The PDK used here is IHP SG13G2 with a modified .lib file: the timing, capacitance and power values were changed, while the .lef, .gds and wire RC files are unchanged. All results below are for the modified .lib, and differ from what the original PDK gives.

`src/rtl/ofm_writeback_pkg.sv`:
```
// Shared constants and FSM encoding for the output-feature-map writeback path.
package ofm_writeback_pkg;

    localparam int unsigned FM_BUFFER_DW      = 32;
    localparam int unsigned FM_BUFFER_AW      = 12;
    localparam int unsigned DEF_W_SIZE        = 8;
    localparam int unsigned DEF_W_CHANNEL     = 6;
    localparam int unsigned OFM_WB_FIFO_DEPTH = 16;

    typedef enum logic [1:0] {
        ST_IDLE  = 2'd0,
        ST_RUN   = 2'd1,
        ST_DRAIN = 2'd2,
        ST_DONE  = 2'd3
    } wb_state_e;

endpackage

```
`src/rtl/ofm_writeback_sync_fifo.sv`:
```
// Synchronous FIFO with head data visible combinationally; push while full is
// accepted only when a pop happens in the same cycle.
module ofm_writeback_sync_fifo #(
    parameter int unsigned WIDTH = 8,
    parameter int unsigned DEPTH = 16
) (
    input  logic                     clk,
    input  logic                     rstn,
    input  logic                     push_i,
    input  logic                     pop_i,
    input  logic [WIDTH-1:0]         wdata_i,
    output logic [WIDTH-1:0]         head_c,
    output logic                     full_c,
    output logic                     empty_c,
    output logic [$clog2(DEPTH):0]   level_o
);

    localparam int unsigned PTR_W = $clog2(DEPTH);
    localparam int unsigned LVL_W = PTR_W + 1;

    logic [WIDTH-1:0] mem_q [DEPTH];
    logic [PTR_W-1:0] wr_ptr_q, wr_ptr_d;
    logic [PTR_W-1:0] rd_ptr_q, rd_ptr_d;
    logic [LVL_W-1:0] level_q, level_d;
    logic             push_ok;
    logic             pop_ok;

    assign empty_c = (level_q == '0);
    assign full_c  = (level_q == LVL_W'(DEPTH));
    assign head_c  = mem_q[rd_ptr_q];
    assign level_o = level_q;

    always_comb begin
        pop_ok  = pop_i && !empty_c;
        push_ok = push_i && (!full_c || pop_ok);
    end

    always_comb begin
        wr_ptr_d = wr_ptr_q;
        rd_ptr_d = rd_ptr_q;
        level_d  = level_q;
        if (push_ok) begin
            wr_ptr_d = wr_ptr_q + PTR_W'(1);
        end
        if (pop_ok) begin
            rd_ptr_d = rd_ptr_q + PTR_W'(1);
        end
        case ({push_ok, pop_ok})
            2'b10:   level_d = level_q + LVL_W'(1);
            2'b01:   level_d = level_q - LVL_W'(1);
            default: level_d = level_q;
        endcase
    end

    always_ff @(posedge clk or negedge rstn) begin
        if (!rstn) begin
            wr_ptr_q <= '0;
            rd_ptr_q <= '0;
            level_q  <= '0;
        end else begin
            wr_ptr_q <= wr_ptr_d;
            rd_ptr_q <= rd_ptr_d;
            level_q  <= level_d;
        end
    end

    // Storage needs no reset: occupancy is tracked by level_q alone.
    always_ff @(posedge clk) begin
        if (push_ok) begin
            mem_q[wr_ptr_q] <= wdata_i;
        end
    end

endmodule

```
`src/rtl/ofm_writeback.sv`:
```
// Absorbs postprocessor words into a skid FIFO, forwards them to the buffer
// manager under valid/ready, and signals completion of each layer.
module ofm_writeback
    import ofm_writeback_pkg::*;
#(
    parameter int unsigned OFM_DW     = FM_BUFFER_DW,
    parameter int unsigned OFM_AW     = FM_BUFFER_AW,
    parameter int unsigned W_SIZE     = DEF_W_SIZE,
    parameter int unsigned W_CHANNEL  = DEF_W_CHANNEL,
    parameter int unsigned FIFO_DEPTH = OFM_WB_FIFO_DEPTH
) (
    input  logic                          clk,
    input  logic                          rstn,
    input  logic                          i_start,
    input  logic [W_SIZE-1:0]             q_width,
    input  logic [W_SIZE-1:0]             q_height,
    input  logic [W_CHANNEL-1:0]          q_channel_out,
    input  logic                          i_pp_data_vld,
    input  logic [OFM_DW-1:0]             i_pp_data,
    input  logic [OFM_AW-1:0]             i_pp_addr,
    output logic                          o_wr_vld,
    output logic [OFM_DW-1:0]             o_wr_data,
    output logic [OFM_AW-1:0]             o_wr_addr,
    input  logic                          i_wr_rdy,
    output logic                          o_busy,
    output logic                          o_done,
    output logic                          o_overflow,
    output logic                          o_err_unexp,
    output logic [$clog2(FIFO_DEPTH):0]   o_fifo_level
);

    localparam int unsigned CNT_W = 2 * W_SIZE + W_CHANNEL;
    localparam int unsigned ENT_W = OFM_DW + OFM_AW;

    wb_state_e          state_q, state_d;
    logic [CNT_W-1:0]   expected_q, expected_d;
    logic [CNT_W-1:0]   in_count_q, in_count_d;
    logic [CNT_W-1:0]   expected_c;

    logic               out_vld_q, out_vld_d;
    logic [OFM_DW-1:0]  out_data_q, out_data_d;
    logic [OFM_AW-1:0]  out_addr_q, out_addr_d;
    logic               overflow_q, overflow_d;
    logic               err_unexp_q, err_unexp_d;
    logic               busy_q, busy_d;
    logic               done_q, done_d;

    logic               start_ok_c;
    logic               run_vld_c;
    logic               drop_c;
    logic               fifo_push_c;
    logic               fifo_pop_c;
    logic               fifo_full_c;
    logic               fifo_empty_c;
    logic [ENT_W-1:0]   fifo_head_c;
    logic [OFM_DW-1:0]  head_data_c;
    logic [OFM_AW-1:0]  head_addr_c;

    assign expected_c  = CNT_W'(q_width) * CNT_W'(q_height) * CNT_W'(q_channel_out);
    assign start_ok_c  = i_start && (state_q == ST_IDLE);
    assign run_vld_c   = i_pp_data_vld && (state_q == ST_RUN);
    // The output stage refills whenever it is empty or is handing off this cycle.
    assign fifo_pop_c  = !fifo_empty_c && (!out_vld_q || i_wr_rdy);
    assign fifo_push_c = run_vld_c && (!fifo_full_c || fifo_pop_c);
    assign drop_c      = run_vld_c && !fifo_push_c;
    assign {head_data_c, head_addr_c} = fifo_head_c;

    ofm_writeback_sync_fifo #(
        .WIDTH (ENT_W),
        .DEPTH (FIFO_DEPTH)
    ) u_fifo (
        .clk     (clk),
        .rstn    (rstn),
        .push_i  (fifo_push_c),
        .pop_i   (fifo_pop_c),
        .wdata_i ({i_pp_data, i_pp_addr}),
        .head_c  (fifo_head_c),
        .full_c  (fifo_full_c),
        .empty_c (fifo_empty_c),
        .level_o (o_fifo_level)
    );

    always_ff @(posedge clk or negedge rstn) begin
        if (!rstn) begin
            state_q    <= ST_IDLE;
            expected_q <= '0;
            in_count_q <= '0;
        end else begin
            state_q    <= state_d;
            expected_q <= expected_d;
            in_count_q <= in_count_d;
        end
    end

    always_comb begin
        state_d    = state_q;
        expected_d = expected_q;
        in_count_d = in_count_q;
        case (state_q)
            ST_IDLE: begin
                if (i_start) begin
                    expected_d = expected_c;
                    in_count_d = '0;
                    state_d    = (expected_c == '0) ? ST_DONE : ST_RUN;
                end
            end
            ST_RUN: begin
                // Dropped words still count so a lossy layer still terminates.
                if (i_pp_data_vld) begin
                    in_count_d = in_count_q + CNT_W'(1);
                    if ((in_count_q + CNT_W'(1)) == expected_q) begin
                        state_d = ST_DRAIN;
                    end
                end
            end
            ST_DRAIN: begin
                if (fifo_empty_c && (!out_vld_q || i_wr_rdy)) begin
                    state_d = ST_DONE;
                end
            end
            ST_DONE:  state_d = ST_IDLE;
            default:  state_d = ST_IDLE;
        endcase
    end

    always_comb begin
        out_vld_d   = out_vld_q;
        out_data_d  = out_data_q;
        out_addr_d  = out_addr_q;
        overflow_d  = overflow_q;
        err_unexp_d = err_unexp_q;
        busy_d      = (state_d == ST_RUN) || (state_d == ST_DRAIN);
        done_d      = (state_q == ST_DONE);
        if (fifo_pop_c) begin
            out_vld_d  = 1'b1;
            out_data_d = head_data_c;
            out_addr_d = head_addr_c;
        end else if (out_vld_q && i_wr_rdy) begin
            out_vld_d = 1'b0;
        end
        if (start_ok_c) begin
            overflow_d  = 1'b0;
            err_unexp_d = 1'b0;
        end
        if (drop_c) begin
            overflow_d = 1'b1;
        end
        if (i_pp_data_vld && (state_q != ST_RUN)) begin
            err_unexp_d = 1'b1;
        end
    end

    always_ff @(posedge clk or negedge rstn) begin
        if (!rstn) begin
            out_vld_q   <= 1'b0;
            out_data_q  <= '0;
            out_addr_q  <= '0;
            overflow_q  <= 1'b0;
            err_unexp_q <= 1'b0;
            busy_q      <= 1'b0;
            done_q      <= 1'b0;
        end else begin
            out_vld_q   <= out_vld_d;
            out_data_q  <= out_data_d;
            out_addr_q  <= out_addr_d;
            overflow_q  <= overflow_d;
            err_unexp_q <= err_unexp_d;
            busy_q      <= busy_d;
            done_q      <= done_d;
        end
    end

    assign o_wr_vld    = out_vld_q;
    assign o_wr_data   = out_data_q;
    assign o_wr_addr   = out_addr_q;
    assign o_overflow  = overflow_q;
    assign o_err_unexp = err_unexp_q;
    assign o_busy      = busy_q;
    assign o_done      = done_q;

endmodule

```
`config.mk`:
```
export PLATFORM = ihp-sg13g2
export DESIGN_NAME = ofm_writeback
export DESIGN_NICKNAME = d
export VERILOG_FILES = /design/src/rtl/ofm_writeback_pkg.sv /design/src/rtl/ofm_writeback_sync_fifo.sv /design/src/rtl/ofm_writeback.sv
export SDC_FILE = /design/constraint.sdc
export NUM_CORES = 1
export LEC_CHECK = 0
export BUFFER_PORTS_ARGS = -buffer_cell sg13g2_buf_2
export CAP_MARGIN = 20
export CORE_UTILIZATION = 52
export DETAILED_ROUTE_END_ITERATION = 10
export LIB_FILES = /design/modified/sg13g2_stdcell_typ_1p20V_25C.lib
export PLACE_DENSITY_LB_ADDON = 0.08
export SLEW_MARGIN = 20
export SYNTH_ARGS = -nofsm -noshare
export SYNTH_HDL_FRONTEND = slang
export SYNTH_SLANG_ARGS = --single-unit
```
`constraint.sdc`:
```
create_clock -name clk -period 8.2 [get_ports clk]
set_clock_uncertainty 0.05 [all_clocks]
set_input_delay 1.64 -clock clk [delete_from_list [all_inputs] [get_ports clk]]
set_output_delay 1.64 -clock clk [all_outputs]
set_load 0.1 [all_outputs]
```
`ihp-sg13g2_excerpts/config.mk`:
```
# Excerpt of ihp-sg13g2/config.mk
# The design's config.mk overrides what is set with ?=.
export DONT_USE_CELLS += \
sg13g2_lgcp_1 \
sg13g2_sighold \
sg13g2_slgcp_1 \
sg13g2_dfrbp_2
export IO_PLACER_V ?= Metal2
export IO_PLACER_H ?= Metal3
export MIN_ROUTING_LAYER    ?= Metal2
export MAX_ROUTING_LAYER    ?= Metal5
```
`ihp-sg13g2_excerpts/tech.lef`:
```
# Excerpt of ihp-sg13g2/lef/sg13g2_tech.lef
LAYER Metal2
  TYPE ROUTING ;
  DIRECTION VERTICAL ;
  PITCH 0.48 ;
  WIDTH 0.20 ;
END Metal2
LAYER Metal3
  TYPE ROUTING ;
  DIRECTION HORIZONTAL ;
  PITCH 0.42 ;
  WIDTH 0.20 ;
END Metal3
LAYER Metal4
  TYPE ROUTING ;
  DIRECTION VERTICAL ;
  PITCH 0.48 ;
  WIDTH 0.20 ;
END Metal4
LAYER Metal5
  TYPE ROUTING ;
  DIRECTION HORIZONTAL ;
  PITCH 0.42 ;
  WIDTH 0.20 ;
END Metal5
# Excerpt of ihp-sg13g2/lef/sg13g2_stdcell.lef
SITE CoreSite
  CLASS CORE ;
  SIZE 0.48 BY 3.78 ;
END CoreSite
```
`ihp-sg13g2_excerpts/setRC.tcl`:
```
# Excerpt of ihp-sg13g2/setRC.tcl
# Resistance in kohm and capacitance in pF, per um of wire. Final timing uses extracted values instead.
set_layer_rc -layer Metal2 -resistance 2.53519E-03 -capacitance 1.69121E-04
set_layer_rc -layer Metal3 -resistance 1.54329E-03 -capacitance 1.82832E-04
set_layer_rc -layer Metal4 -resistance 6.31424E-04 -capacitance 1.66454E-04
set_layer_rc -layer Metal5 -resistance 6.84051E-04 -capacitance 8.57431E-05
set_wire_rc -signal -resistance 2.07259E-03 -capacitance 1.73072E-04
set_wire_rc -clock -resistance 2.48603E-03 -capacitance 1.44812E-04
```
`ihp-sg13g2_excerpts/modified/cells.lib`:
```
/* Modified .lib (not the original IHP SG13G2 values) */
/* Excerpt of the modified library that the flow read. Cells: for some kinds of gate, the type with
   the most total area after synthesis of run 1. Some cells of the worst setup path after layout of
   run 1 are included. Some of that path's arcs have their delay table, with only the index points
   near the path's slews and loads. Of an arc's conditions, only those that set its delay on the
   path are kept. The other tables are samples, cut to their first index points. Everything else is
   left out. */
/* /design/modified/sg13g2_stdcell_typ_1p20V_25C.lib (modified) */
library (sg13g2_stdcell_typ_1p20V_25C) {
  delay_model : table_lookup;
  capacitive_load_unit (1,pf);
  leakage_power_unit : "1pW";
  time_unit : "1ns";
  voltage_unit : "1V";
  input_threshold_pct_fall : 50;
  input_threshold_pct_rise : 50;
  nom_voltage : 1.2;
  output_threshold_pct_fall : 50;
  output_threshold_pct_rise : 50;
  slew_lower_threshold_pct_fall : 20;
  slew_lower_threshold_pct_rise : 20;
  slew_upper_threshold_pct_fall : 80;
  slew_upper_threshold_pct_rise : 80;
  power_lut_template (POWER_7x7ds1) {
    variable_1 : input_transition_time;
    variable_2 : total_output_net_capacitance;
  }
  lu_table_template (TIMING_DELAY_7x7ds1) {
    variable_1 : input_net_transition;
    variable_2 : total_output_net_capacitance;
  }
  power_lut_template (passive_POWER_7x1ds1) {
    variable_1 : input_transition_time;
  }
  cell (sg13g2_a21o_1) {
    area : 12.7008;
    pin (X) {
      direction : "output";
      function : "((A1*A2)+B1)";
      max_capacitance : 0.3;
      timing () {
        related_pin : "B1";
        timing_sense : positive_unate;
        timing_type : combinational;
        when : "(A1 * !A2)";
        cell_rise (TIMING_DELAY_7x7ds1) {
          index_1 ("0.0186, 0.0966");
          index_2 ("0.001, 0.0234");
          values ( \
            "0.0513071, 0.115607", \
            "0.0843401, 0.150153" \
          );
        }
      }
    }
    pin (A1) {
      direction : "input";
      capacitance : 0.00217406;
      rise_capacitance : 0.00216798;
      fall_capacitance : 0.00218015;
    }
    pin (A2) {
      direction : "input";
      capacitance : 0.00224587;
      rise_capacitance : 0.00228111;
      fall_capacitance : 0.00221062;
    }
    pin (B1) {
      direction : "input";
      capacitance : 0.0021053;
      rise_capacitance : 0.00215677;
      fall_capacitance : 0.00205385;
    }
  }
  cell (sg13g2_a21oi_1) {
    area : 9.072;
    cell_leakage_power : 167.136;
    pin (Y) {
      direction : "output";
      function : "!((A1*A2)+B1)";
      max_capacitance : 0.3;
    }
    pin (A1) {
      direction : "input";
      capacitance : 0.00241114;
      rise_capacitance : 0.00238874;
      fall_capacitance : 0.00243354;
    }
    pin (A2) {
      direction : "input";
      capacitance : 0.00243959;
      rise_capacitance : 0.00247666;
      fall_capacitance : 0.00240253;
    }
    pin (B1) {
      direction : "input";
      capacitance : 0.00230263;
      rise_capacitance : 0.00235904;
      fall_capacitance : 0.00224623;
    }
  }
  cell (sg13g2_and2_1) {
    area : 9.072;
    cell_leakage_power : 333.016;
    pin (X) {
      direction : "output";
      function : "(A*B)";
      max_capacitance : 0.3;
      timing () {
        related_pin : "A";
        timing_sense : positive_unate;
        timing_type : combinational;
        cell_rise (TIMING_DELAY_7x7ds1) {
          index_1 ("0.0186, 0.0966");
          index_2 ("0.001, 0.0234");
          values ( \
            "0.0550269, 0.112118", \
            "0.0817444, 0.139643" \
          );
        }
      }
    }
    pin (A) {
      direction : "input";
      capacitance : 0.00274596;
      rise_capacitance : 0.00274792;
      fall_capacitance : 0.002744;
    }
    pin (B) {
      direction : "input";
      capacitance : 0.00273901;
      rise_capacitance : 0.00279666;
      fall_capacitance : 0.00268136;
    }
  }
  cell (sg13g2_buf_1) {
    area : 7.2576;
    cell_leakage_power : 156.65;
    pin (X) {
      direction : "output";
      function : "A";
      max_capacitance : 0.3;
      timing () {
        related_pin : "A";
        timing_sense : positive_unate;
        timing_type : combinational;
        cell_rise (TIMING_DELAY_7x7ds1) {
          index_1 ("0.0186, 0.0966, 0.174, 0.3294");
          index_2 ("0.001, 0.0234, 0.039");
          values ( \
            "0.0447308, 0.103784, 0.143002", \
            "0.0746769, 0.134305, 0.173588", \
            "0.0934092, 0.153701, 0.192909", \
            "0.119617, 0.182434, 0.221567" \
          );
        }
      }
      internal_power () {
        related_pin : "A";
        rise_power (POWER_7x7ds1) {
          index_1 ("0.0186, 0.0966");
          index_2 ("0.001, 0.0234, 0.039");
          values ( \
            "0.00457154, 0.00489954, 0.00489111", \
            "0.00435444, 0.00462329, 0.00468473" \
          );
        }
      }
    }
    pin (A) {
      direction : "input";
      capacitance : 0.0024671;
      rise_capacitance : 0.00249908;
      fall_capacitance : 0.00243511;
    }
  }
  cell (sg13g2_dfrbpq_1) {
    area : 48.9888;
    cell_leakage_power : 1128.24;
    pin (Q) {
      direction : "output";
      function : "IQ";
      max_capacitance : 0.3;
      timing () {
        related_pin : "CLK";
        timing_sense : non_unate;
        timing_type : rising_edge;
        cell_rise (TIMING_DELAY_7x7ds1) {
          index_1 ("0.0186, 0.0966, 0.174");
          index_2 ("0.001, 0.0234");
          values ( \
            "0.117234, 0.166167", \
            "0.145412, 0.194776", \
            "0.164664, 0.213938" \
          );
        }
      }
    }
    pin (CLK) {
      direction : "input";
      capacitance : 0.00324053;
      rise_capacitance : 0.00347414;
      fall_capacitance : 0.00296797;
      internal_power () {
        rise_power (passive_POWER_7x1ds1) {
          index_1 ("0.0186, 0.0966");
          values ( \
            "0.0101631, 0.00980766" \
          );
        }
      }
    }
    pin (D) {
      direction : "input";
      capacitance : 0.00166096;
      rise_capacitance : 0.00164915;
      fall_capacitance : 0.00167277;
    }
    pin (RESET_B) {
      direction : "input";
      capacitance : 0.00595139;
      rise_capacitance : 0.00596301;
      fall_capacitance : 0.0059417;
    }
    ff (IQ,IQN) {
      clear : "RESET_B'";
      clocked_on : "CLK";
      next_state : "D";
    }
  }
  cell (sg13g2_inv_1) {
    area : 5.4432;
    cell_leakage_power : 124.746;
    pin (Y) {
      direction : "output";
      function : "!(A)";
      max_capacitance : 0.3;
      timing () {
        related_pin : "A";
        timing_sense : negative_unate;
        timing_type : combinational;
        cell_rise (TIMING_DELAY_7x7ds1) {
          index_1 ("0.0186, 0.0966, 0.174");
          index_2 ("0.001, 0.0234");
          values ( \
            "0.0123388, 0.0509381", \
            "0.0239, 0.0764274", \
            "0.0296756, 0.096618" \
          );
        }
      }
    }
    pin (A) {
      direction : "input";
      capacitance : 0.00332624;
      rise_capacitance : 0.00338627;
      fall_capacitance : 0.00326622;
    }
  }
  cell (sg13g2_mux2_1) {
    area : 18.144;
    cell_leakage_power : 586.287;
    pin (X) {
      direction : "output";
      function : "(!S*A0)+(S*A1)";
      max_capacitance : 0.3;
      timing () {
        related_pin : "A0";
        timing_sense : positive_unate;
        timing_type : combinational;
        cell_rise (TIMING_DELAY_7x7ds1) {
          index_1 ("0.0186, 0.0966, 0.174");
          index_2 ("0.001, 0.0234, 0.039");
          values ( \
            "0.0692086, 0.131073, 0.169959", \
            "0.100319, 0.162475, 0.201445", \
            "0.121489, 0.184428, 0.223523" \
          );
        }
      }
      internal_power () {
        related_pin : "S";
        rise_power (POWER_7x7ds1) {
          index_1 ("0.0186, 0.0966, 0.174");
          index_2 ("0.001, 0.0234, 0.039");
          values ( \
            "0.0127075, 0.0132403, 0.0132788", \
            "0.0125796, 0.0130854, 0.0131672", \
            "0.0125359, 0.0129426, 0.0130289" \
          );
        }
      }
    }
    pin (A0) {
      direction : "input";
      capacitance : 0.00236347;
      rise_capacitance : 0.00239956;
      fall_capacitance : 0.00232737;
    }
    pin (A1) {
      direction : "input";
      capacitance : 0.00245192;
      rise_capacitance : 0.00248787;
      fall_capacitance : 0.00241597;
    }
    pin (S) {
      direction : "input";
      capacitance : 0.00429276;
      rise_capacitance : 0.0043321;
      fall_capacitance : 0.00425343;
    }
  }
  cell (sg13g2_nand2_1) {
    area : 7.2576;
    cell_leakage_power : 225.05;
    pin (Y) {
      direction : "output";
      function : "!(A*B)";
      max_capacitance : 0.3;
    }
    pin (A) {
      direction : "input";
      capacitance : 0.00236646;
      rise_capacitance : 0.00240066;
      fall_capacitance : 0.00233226;
    }
    pin (B) {
      direction : "input";
      capacitance : 0.00244206;
      rise_capacitance : 0.00253874;
      fall_capacitance : 0.00234536;
    }
  }
  cell (sg13g2_nand2_2) {
    area : 10.8864;
    pin (Y) {
      direction : "output";
      function : "!(A*B)";
      max_capacitance : 0.6;
      timing () {
        related_pin : "A";
        timing_sense : negative_unate;
        timing_type : combinational;
        cell_rise (TIMING_DELAY_7x7ds1) {
          index_1 ("0.0966, 0.174");
          index_2 ("0.001, 0.0468");
          values ( \
            "0.0401411, 0.133233", \
            "0.0493615, 0.167852" \
          );
        }
      }
    }
    pin (A) {
      direction : "input";
      capacitance : 0.00458513;
      rise_capacitance : 0.00466106;
      fall_capacitance : 0.0045092;
    }
    pin (B) {
      direction : "input";
      capacitance : 0.00468477;
      rise_capacitance : 0.00488089;
      fall_capacitance : 0.00448864;
    }
  }
  cell (sg13g2_nor2_1) {
    area : 7.2576;
    cell_leakage_power : 182.432;
    pin (Y) {
      direction : "output";
      function : "!(A+B)";
      max_capacitance : 0.3;
      timing () {
        related_pin : "A";
        timing_sense : negative_unate;
        timing_type : combinational;
        cell_fall (TIMING_DELAY_7x7ds1) {
          index_1 ("0.3294, 0.6408");
          index_2 ("0.001, 0.0234");
          values ( \
            "0.0927592, 0.226893", \
            "0.121901, 0.310924" \
          );
        }
      }
    }
    pin (A) {
      direction : "input";
      capacitance : 0.00294946;
      rise_capacitance : 0.00292181;
      fall_capacitance : 0.0029771;
    }
    pin (B) {
      direction : "input";
      capacitance : 0.00283149;
      rise_capacitance : 0.00290299;
      fall_capacitance : 0.00275998;
    }
  }
  cell (sg13g2_o21ai_1) {
    area : 9.072;
    cell_leakage_power : 197.558;
    pin (Y) {
      direction : "output";
      function : "!((A1+A2)*B1)";
      max_capacitance : 0.3;
      timing () {
        related_pin : "B1";
        timing_sense : negative_unate;
        timing_type : combinational;
        when : "(!A1 * A2)";
        cell_fall (TIMING_DELAY_7x7ds1) {
          index_1 ("0.0186, 0.0966, 0.174");
          index_2 ("0.001, 0.0234");
          values ( \
            "0.0314485, 0.129184", \
            "0.0528583, 0.169852", \
            "0.0642272, 0.204618" \
          );
        }
      }
    }
    pin (A1) {
      direction : "input";
      capacitance : 0.00377614;
      rise_capacitance : 0.00387988;
      fall_capacitance : 0.00367239;
    }
    pin (A2) {
      direction : "input";
      capacitance : 0.00374147;
      rise_capacitance : 0.00395084;
      fall_capacitance : 0.0035321;
    }
    pin (B1) {
      direction : "input";
      capacitance : 0.00359479;
      rise_capacitance : 0.00369557;
      fall_capacitance : 0.003494;
    }
  }
  cell (sg13g2_or2_1) {
    area : 9.072;
    cell_leakage_power : 181.534;
    pin (X) {
      direction : "output";
      function : "(A+B)";
      max_capacitance : 0.3;
      timing () {
        related_pin : "A";
        timing_sense : positive_unate;
        timing_type : combinational;
        cell_rise (TIMING_DELAY_7x7ds1) {
          index_1 ("0.0186, 0.0966");
          index_2 ("0.001, 0.0234");
          values ( \
            "0.037202, 0.0807451", \
            "0.0617301, 0.105618" \
          );
        }
      }
    }
    pin (A) {
      direction : "input";
      capacitance : 0.00244406;
      rise_capacitance : 0.00243471;
      fall_capacitance : 0.00245341;
    }
    pin (B) {
      direction : "input";
      capacitance : 0.00227415;
      rise_capacitance : 0.00232547;
      fall_capacitance : 0.00222282;
    }
  }
  cell (sg13g2_tiehi) {
    area : 7.2576;
    cell_leakage_power : 127.165;
    pin (L_HI) {
      direction : "output";
      function : "1";
    }
  }
  cell (sg13g2_xnor2_1) {
    area : 14.5152;
    cell_leakage_power : 307.732;
    pin (Y) {
      direction : "output";
      function : "!(A^B)";
      max_capacitance : 0.3;
    }
    pin (A) {
      direction : "input";
      capacitance : 0.00477852;
      rise_capacitance : 0.00480673;
      fall_capacitance : 0.00475031;
    }
    pin (B) {
      direction : "input";
      capacitance : 0.00432506;
      rise_capacitance : 0.00434317;
      fall_capacitance : 0.00430696;
    }
  }
  cell (sg13g2_xor2_1) {
    area : 14.5152;
    pin (X) {
      direction : "output";
      function : "(A^B)";
      max_capacitance : 0.3;
      timing () {
        related_pin : "B";
        timing_sense : positive_unate;
        timing_type : combinational;
        when : "!A";
        cell_rise (TIMING_DELAY_7x7ds1) {
          index_1 ("0.0186, 0.0966");
          index_2 ("0.001, 0.0234, 0.039");
          values ( \
            "0.047161, 0.128109, 0.184097", \
            "0.0668909, 0.149207, 0.205669" \
          );
        }
      }
    }
    pin (A) {
      direction : "input";
      capacitance : 0.00488348;
      rise_capacitance : 0.0049416;
      fall_capacitance : 0.00482535;
    }
    pin (B) {
      direction : "input";
      capacitance : 0.00436527;
      rise_capacitance : 0.00443425;
      fall_capacitance : 0.00429628;
    }
  }
}
```
# results with the modified .lib
# Cells and area after synthesis of run 1, for the excerpt's cell types
# synth_cell_usage
cell_type,n,total_area_um2
dfrbpq_1,812,39778.9
mux2_1,791,14351.9
buf_1,419,3040.9
xnor2_1,170,2467.6
nand2_1,261,1894.2
o21ai_1,202,1832.5
a21oi_1,134,1215.6
nor2_1,150,1088.6
xor2_1,64,929.0
a21o_1,67,851.0
and2_1,92,834.6
or2_1,32,290.3
inv_1,42,228.6
nand2_2,8,87.1
tiehi,1,7.3
other types (23),899,16200.4
all cells,4144,85098.6

# Worst setup path after layout of run 1, arc by arc
# Loads are pin plus wire capacitance. Wire resistance can move a delay away from a plain table lookup.
# layout_launch
path_type,input to register
port_arrival_ns,1.6400
# layout_path_arcs
cell_type,arc,edges,input_wire_delay_ns,in_slew_ns,output_load_pF,arc_delay_ns
buf_2,A->X,rise->rise,0.0000,0.0001,0.0109,0.0560
buf_1,A->X,rise->rise,0.0001,0.0290,0.0276,0.1181
buf_1,A->X,rise->rise,0.0005,0.1064,0.0323,0.1588
a22oi_1,A2->Y,rise->fall,0.0003,0.1237,0.0045,0.0992
o21ai_1,A1->Y,fall->rise,0.0000,0.0632,0.0209,0.2310
xnor2_1,A->Y,rise->fall,0.0004,0.2492,0.0111,0.1050
nor3_1,A->Y,fall->rise,0.0000,0.0656,0.0274,0.3501
nor2_1,A->Y,rise->fall,0.0004,0.3913,0.0035,0.1146
nor3_1,A->Y,fall->rise,0.0000,0.0838,0.0046,0.1398
nor4_1,D->Y,rise->fall,0.0000,0.1140,0.0031,0.0658
a221oi_1,B1->Y,fall->rise,0.0000,0.0584,0.0379,0.4260
xor2_1,A->X,rise->rise,0.0009,0.5049,0.0213,0.2054
(+9 left out),n/a,n/a,n/a,n/a,n/a,n/a
a22oi_1,B1->Y,rise->fall,0.0002,0.1598,0.0114,0.1284
o21ai_1,A1->Y,fall->rise,0.0001,0.1051,0.0132,0.1906
o21ai_1,B1->Y,rise->fall,0.0001,0.1671,0.0031,0.0762
a22oi_1,B1->Y,fall->rise,0.0000,0.0571,0.0118,0.1332
nor2_2,B->Y,rise->fall,0.0001,0.1316,0.0152,0.0839
o21ai_1,A2->Y,fall->rise,0.0001,0.0634,0.0216,0.2308
a21oi_2,A2->Y,rise->fall,0.0002,0.2480,0.0094,0.1195
nor3_2,C->Y,fall->rise,0.0001,0.0698,0.0032,0.0767
a21o_1,B1->X,rise->rise,0.0000,0.0718,0.0050,0.0857
nand4_1,C->Y,rise->fall,0.0001,0.0347,0.0106,0.1658
nand2_2,A->Y,fall->rise,0.0002,0.1592,0.0078,0.0645
xor2_1,B->X,rise->rise,0.0001,0.0514,0.0024,0.0604
# layout_path_end
arrival_time_ns,6.5689
required_time_ns,8.3906
path_slack_ns,1.8218

# results with the modified .lib
==> summary.txt, run 1 <==
Global routing
  • Initial antenna violation count: 0
  • Vias in the first global route: around 33000
  • Pin count of the biggest net entering global routing: 17
  • First-pass GRT wire length: between 200000 and 250000 um
  • Global Route Usage Sum: roughly a tenth
  • Grt total ovfl: 0

Power and ir drop
  • Reg power frac: about two fifths
  • Max IR drop VDD: 11.6 mV
  • Power per cell area: about 200 mW/mm^2
  • Leakage power: 10400 nW
  • Logic gate share of total power: 43.1%
  • Internal power: 13.6 mW
  • Switching power: 5.27 mW
  • Switching fraction of total power: 27.8%
  • Power share of the clock group: 16.5%
  • Pwr Total: around 19 mW

Synthesis
  • Post-synth top flop: dfrbpq_1
  • Avg Inst Size Synth: a little over 20 sq um
  • Post-Syn Area: 0.0851 sq mm
  • Synth area leader: dfrbpq_1
  • Top cells by area, synth: dfrbpq_1, mux2_1, mux4_1
  • Post-synthesis cell count: 4144
  • Synth top area share: 46.7%
  • Post-synth cell types: 38
  • Synth Register Bits: 812
  • YS warnings: 1
  • Register area share after synthesis: roughly 47%

Outcome
  • Outcome: complete, but fails checks
  • Failing checks: fanout limit

STA
  • Slew @ Worst Pin: 0.958 ns
  • Worst Slack Setup Final: 1.82 ns
  • Final Hold Vio Count: 0
  • Min cycle time layout: 6.38 ns
  • RSZ-0062 raised after global routing: false
  • Endpoints failing setup: 0
  • Setup TNS: 0 ns
  • Slew Limit Headroom: just over 60%
  • Fmax: roughly 160 MHz
  • Final slew viol count: 0
  • Fin crit share: 77.8%
  • Smallest hold slack: 0.156 ns
  • Max-fanout violation count: 1

CTS
  • Post-CTS Setup Bufs: 0
  • Clk sinks: about 800
  • Clock Latency Late Sink: 0.33 ns
  • Hold Buf Count CTS: 0
  • Clock Path Buffers: 3
  • Root buffer cell: buf_16
  • # H-tree levels: 4
  • TritonCTS clock tree: done
  • Post_cts resized: 0
  • CTS Buf Count: 119
  • Clk slew on worst S/H paths: 0.02 ns

Min path
  • Min-delay worst type: reg2reg

Route
  • Starting DRT DRC Count: roughly 1400
  • Routed length per instance: 31.1 um
  • Routed vias: 30800
  • Metal2 wire length: approximately 75000 um
  • Max Used Layer: Metal4
  • Via density per instance: between 6 and 7
  • 1st-pass router iterations: 5
  • DRC Markers: 0
  • Routed wl Metal3: between 70000 and 80000 um
  • Routed WL: 152000 um
  • Antenna viol nets, final: 0
  • Metal4 wire length: 1440 um

Place
  • Routability Congestion: 0.470
  • HPWL after detailed placement: 115000 um
  • Dpl cells: ~4800
  • Dpl ws: 1.51 ns
  • I/O Buffers: about 120

Layout
  • Area Growth Syn to Fin: 11.5%
  • Fill count: roughly 8000
  • Share of cells above drive strength 1: 5.91%
  • Antenna cell count: 0
  • # nets final: 4966
  • Most common cell after layout, fill and taps aside: dfrbpq_1
  • Commonest cells after routing, fill and taps aside: dfrbpq_1, mux2_1, tiehi
  • Fin cells: 4904

Worst setup path
  • CP max FO: 8
  • Critical path's most frequent cell: o21ai_1
  • CP Capture Type: flop
  • Worst Path Required: 8.39 ns
  • Slowest cell on crit path: a221oi_1
  • CP Launch Type: primary input
  • Crit-path max cell delay: ~0.43 ns
  • CP arrival: 6.57 ns
  • Worst Setup Path Type: in2reg

Die
  • Chip width: about 440 um
  • Core Rows: 106
  • Total die area: 0.193 sq mm
  • Core Footprint: roughly 0.16 sq mm
  • IO Pins: approximately 130
  • Initial Utilization: 52.6%
  • Tap cells: 0
  • Die Ht: around 440 um

Job
  • Max Cap Viol: 0
## critical path: cells and delay by family
| kind | cells | cell delay, ns |
|---|---|---|
| AO/OA/AOI/OAI | 13 | 2.26 |
| AND/OR/NAND/NOR | 11 | 1.50 |
| XOR/XNOR | 4 | 0.54 |
| buffers and inverters | 5 | 0.63 |
## routing by layer
metal   global-route usage (%)  up-vias
Metal1                       -    16300
Metal2                    22.3    14200
Metal3                    18.2      273
Metal4                 0.00429        0
Metal5                       0        -
## cells by family (layout without fill, tap and decap cells)
family,count (synthesis),count (layout),share of synthesized area (%)
buffers and inverters,624,681,6.27
AND/OR/NAND/NOR,945,945,9.99
AO/OA/AOI/OAI,517,517,6.28
multiplexers,1011,1011,26.7
flip-flops,812,812,46.7
XOR/XNOR,234,234,3.99
other,1,704,0.00853
## final timing paths
check	slack, ns	from	depth (start not counted)	end
setup / recovery	1.82	q_width[2]	33	o_busy
hold / removal	0.16	u_fifo.level_o[4]	1	u_fifo.level_o[4]
setup reg to reg	5.02	in_count_q[1]	19	o_busy
hold reg to reg	0.16	u_fifo.level_o[4]	1	u_fifo.level_o[4]
max in group asynchronous	5.13	rstn	7	expected_q[2]
min in group asynchronous	1.48	rstn	1	o_wr_data[15]
## stage by stage
step | cell area, sq um | util [%]
finish | 94900 | 58.6
global route | 94900 | 58.6
CTS | 94900 | 58.6
detailed placement | 89000 | 55.0
global placement | 89000 | 55.0
floorplan | 90200 | -
## registers in the layout (all words and copies together), names as in the netlist, 2 cells and up
register         cells
u_fifo.mem_q       704
o_wr_data           32
expected_q          22
in_count_q          22
o_wr_addr           12
u_fifo.level_o       5
u_fifo.rd_ptr_q      4
u_fifo.wr_ptr_q      4
state_q              2
## layout make-up
type / instances / area (sq um) / area share [%]
clock inverters: 1 / 10.9 / 0.0115
clock buffers: 129 / 5850 / 6.17
tie cells: 704 / 5110 / 5.39
repair buffers: 509 / 3920 / 4.13
multi-input cells: 2707 / 40000 / 42.1
inverters: 42 / 229 / 0.241
flip-flops and latches: 812 / 39800 / 41.9
## power by group through the flow
stage	combinational [mW]	clock [mW]	sequential, mW
6_report	8.15	3.12	7.64
3_5_place_dp	8.14	0	7.69
5_1_grt	8.82	3.27	7.78
3_3_place_gp	8.07	0	7.67
2_1_floorplan	6.83	0	7.82
4_1_cts	8.18	3.14	7.66
## synth_stat cells, types with 5 or more instances
| cell | number |
|---|---|
| buf_4 | 33 |
| and3_1 | 34 |
| mux2_1 | 791 |
| mux4_1 | 220 |
| a22oi_1 | 57 |
| nand3b_1 | 25 |
| nor2b_1 | 40 |
| nor4_2 | 6 |
| a221oi_1 | 44 |
| or4_1 | 13 |
| dfrbpq_1 | 812 |
| a21oi_2 | 13 |
| o21ai_1 | 202 |
| xor2_1 | 64 |
| nand3_1 | 79 |
| nand2_1 | 261 |
| buf_8 | 18 |
| nand2b_1 | 49 |
| or2_1 | 32 |
| nor2_1 | 150 |
| nor4_1 | 26 |
| inv_1 | 42 |
| nor3_1 | 51 |
| nand2_2 | 8 |
| xnor2_1 | 170 |
| and4_1 | 15 |
| buf_2 | 108 |
| a21o_1 | 67 |
| and2_1 | 92 |
| buf_1 | 419 |
| or3_1 | 14 |
| nor3_2 | 5 |
| nand4_1 | 41 |
| a21oi_1 | 134 |
Power figures use the tool's default switching activity.
==> run 2, diff against run 1 <==
- ABC_AREA: unset -> 1
- clock period: 8.2 -> 5.9 ns (I/O delays scaled with it)
# results with the modified .lib
==> summary.txt, run 2 <==
Outcome
  • Outcome: complete, but fails checks (unchanged)
  • Failing checks: fanout limit (unchanged)

CTS
  • Clk slew on worst S/H paths: 0.02 ns (about the same)
  • Post_cts resized: 0 (unchanged)
  • Post-CTS Setup Bufs: 0 (unchanged)
  • Hold Buf Count CTS: 0 (unchanged)
  • CTS Buf Count: 119 (unchanged)
  • Root buffer cell: buf_16 (unchanged)
  • Clock Path Buffers: 3 (unchanged)
  • # H-tree levels: 4 (unchanged)
  • Clk sinks: 812 (unchanged)
  • Clock Latency Late Sink: 0.35 ns (was 0.33 ns)
  • TritonCTS clock tree: done (unchanged)

Route
  • Starting DRT DRC Count: 1647 (was 1360)
  • 1st-pass router iterations: 6 (was 5)
  • Routed vias: 35600 (was 30800)
  • Routed length per instance: 25.9 um (was 31.1 um)
  • Routed WL: 159000 um (was 152000 um)
  • Via density per instance: 5.79 (was 6.28)
  • DRC Markers: 0 (unchanged)
  • Antenna viol nets, final: 0 (unchanged)

Global routing
  • First-pass GRT wire length: 246000 um (was 234000 um)
  • Global Route Usage Sum: 11.5% (was 10.1%)
  • Vias in the first global route: 36600 (was 33200)
  • Grt total ovfl: 0 (unchanged)
  • Pin count of the biggest net entering global routing: 17 (unchanged)
  • Initial antenna violation count: 0 (unchanged)

STA
  • Fmax: 246 MHz
  • Slew @ Worst Pin: 0.749 ns (was 0.958 ns)
  • Fin crit share: 69.0%
  • RSZ-0062 raised after global routing: false (unchanged)
  • Min cycle time layout: 4.07 ns
  • Final slew viol count: 0 (unchanged)
  • Setup TNS: 0 ns (unchanged)
  • Slew Limit Headroom: 70.1% (was 61.8%)
  • Endpoints failing setup: 0 (unchanged)
  • Worst Slack Setup Final: 1.83 ns (was 1.82 ns)
  • Final Hold Vio Count: 0 (unchanged)
  • Max-fanout violation count: 1 (unchanged)

Layout
  • Area Growth Syn to Fin: 16.4% (was 11.5%)
  • Antenna cell count: 0 (unchanged)
  • Commonest cells after routing, fill and taps aside: nand2_1, o21ai_1, dfrbpq_1 (was dfrbpq_1, mux2_1, tiehi)
  • Most common cell after layout, fill and taps aside: nand2_1 (was dfrbpq_1)
  • Fill count: 7781 (was 8060)
  • Max reg flops: 704 (unchanged)
  • Share of cells above drive strength 1: 5.45% (was 5.91%)
  • Most flop-heavy register: u_fifo.mem_q (unchanged)
  • # nets final: 6210 (was 4966)

Synthesis
  • YS warnings: 1 (unchanged)
  • Largest family of logic cells by synthesized area: simple AND/OR/NAND/NOR gates (was multiplexers)
  • Top cells by area, synth: dfrbpq_1, nand2_1, o21ai_1 (was dfrbpq_1, mux2_1, mux4_1)
  • Register area share after synthesis: 51.5% (was 46.7%)
  • Multiplexer share of the synthesized area: 0.329% (was 26.7%)
  • Synth Register Bits: 812 (unchanged)
  • Post-synth top flop: dfrbpq_1 (unchanged)
  • Avg Inst Size Synth: 15.3 sq um (was 20.5 sq um)
  • Commonest cells post-synth: nand2_1, o21ai_1, dfrbpq_1 (was dfrbpq_1, mux2_1, buf_1)
  • Post-synthesis cell count: 5058 (was 4144)
  • Synth area leader: dfrbpq_1 (unchanged)
  • Simple logic cell fraction of the synthesized area: 21.3% (was 9.99%)
  • Post-synth cell types: 34 (was 38)
  • Xor/xnor share of the synthesized area: 5.67% (was 3.99%)
  • Synth top area share: 51.5% (was 46.7%)
  • Most frequent cell after synthesis: nand2_1 (was dfrbpq_1)
  • Complex-gate fraction of the synthesized area: 15.3% (was 6.28%)
  • Post-Syn Area: 0.0773 sq mm (was 0.0851 sq mm)

Power and ir drop
  • Switching fraction of total power: 35.7% (was 27.8%)
  • Reg power frac: 41.4% (was 40.4%)
  • Power share of the clock group: 16.6% (was 16.5%)
  • Internal power: 16.8 mW (was 13.6 mW)
  • Logic gate share of total power: 42.0% (was 43.1%)
  • Leakage power: 8610 nW (was 10400 nW)
  • Max IR drop VDD: 23.8 mV (was 11.6 mV)
  • Switching power: 9.35 mW (was 5.27 mW)
  • Power per cell area: 291 mW/mm^2 (was 199 mW/mm^2)

Die
  • Tap cells: 0 (unchanged)
  • IO Pins: 125 (unchanged)
  • Chip width: 420 um (was 440 um)
  • Core Footprint: 0.147 sq mm (was 0.162 sq mm)
  • Total die area: 0.177 sq mm (was 0.193 sq mm)
  • Initial Utilization: 52.6% (about the same)
  • Core Rows: 101 (was 106)
  • Die Ht: 420 um (was 440 um)

Worst setup path
  • CP Capture Type: flop (unchanged)
  • Worst Path Required: 6.11 ns (was 8.39 ns)
  • Critical path's most frequent cell: nand2_2 (was o21ai_1)
  • CP arrival: 4.28 ns (was 6.57 ns)
  • Worst Setup Path Type: in2reg (unchanged)
  • Slowest cell on crit path: nand2_1 (was a221oi_1)
  • Crit-path max cell delay: 0.26 ns (was 0.43 ns)
  • CP max FO: 8 (unchanged)
  • CP Launch Type: primary input (unchanged)

Place
  • I/O Buffers: 124 (unchanged)
  • HPWL after detailed placement: 121000 um (was 115000 um)
  • Dpl ws: 1.46 ns (was 1.51 ns)
  • Routability Congestion: 0.474 (was 0.470)

Min path
  • Min-delay worst type: reg2reg (unchanged)

Job
  • Max Cap Viol: 0 (unchanged)
==> run 2: final cells by class <==
type / count / area [sq um] / area share (%)
clock buffers: 129 / 5850 / 6.50
clock inverters: 1 / 10.9 / 0.0121
inverters: 238 / 1300 / 1.45
multi-input cells: 3603 / 32900 / 36.6
flip-flops and latches: 812 / 39800 / 44.2
tie cells: 704 / 5110 / 5.68
repair buffers: 661 / 5020 / 5.58
==> run 2: cells by family after synthesis <==
| logic type | after synthesis |
|---|---|
| mux | 14 |
| flops | 812 |
| simple gates | 2064 |
| other cells | 1 |
| compound gates | 1223 |
| xor+xnor | 302 |
| buf+inv | 642 |
==> run 2: path summary, 6_finish.rpt <==
kind	end	cells past startpoint	slack, ns	start
min in group asynchronous	o_done	1	1.05	rstn
setup / recovery	o_busy	37	1.83	q_width[0]
hold / removal	u_fifo.level_o[4]	1	0.16	u_fifo.level_o[4]
setup reg to reg	o_busy	20	2.92	in_count_q[0]
hold reg to reg	u_fifo.level_o[4]	1	0.16	u_fifo.level_o[4]
max in group asynchronous	o_wr_data[31]	5	3.68	rstn
==> run 2: power by group through the flow <==
stage	logic [mW]	registers [mW]	clock network, mW
after detailed placement	11.0	10.9	0
after CTS	11.0	10.8	4.37
after floorplan	8.42	11.1	0
final	11.0	10.8	4.35
after global routing	12.4	11.0	4.56
after global placement	10.7	10.8	0
==> run 2: routing by layer <==
layer,global-route usage (%),routed length (um),up-vias
Metal1,-,-,18700
Metal2,26.5,80500,16400
Metal3,19.9,75000,497
Metal4,0.0824,3430,2
Metal5,0,41,-
==> run 2: through the flow <==
| step | hold WS, ns | std cells | area [sq um] | util [%] | power [mW] |
|---|---|---|---|---|---|
| floorplan | 0.146 | 5761 | 82400 | - | 19.5 |
| global placement | 0.151 | 6018 | 84100 | 57.2 | 21.5 |
| detailed placement | 0.154 | 6018 | 84100 | 57.2 | 21.8 |
| CTS | 0.159 | 6148 | 90000 | 61.2 | 26.2 |
| global route | 0.175 | 6148 | 90000 | 61.2 | 28.0 |
| finish | 0.161 | 6148 | 90000 | 61.2 | 26.2 |
==> run 2: critical path: cells and delay by family <==
kind	cells	cell delay, ns
and+or+nand+nor	24	1.95
xor gates and xnor gates	7	0.71
AOI/OAI and AO/OA	3	0.25
buffers and inverters	3	0.17
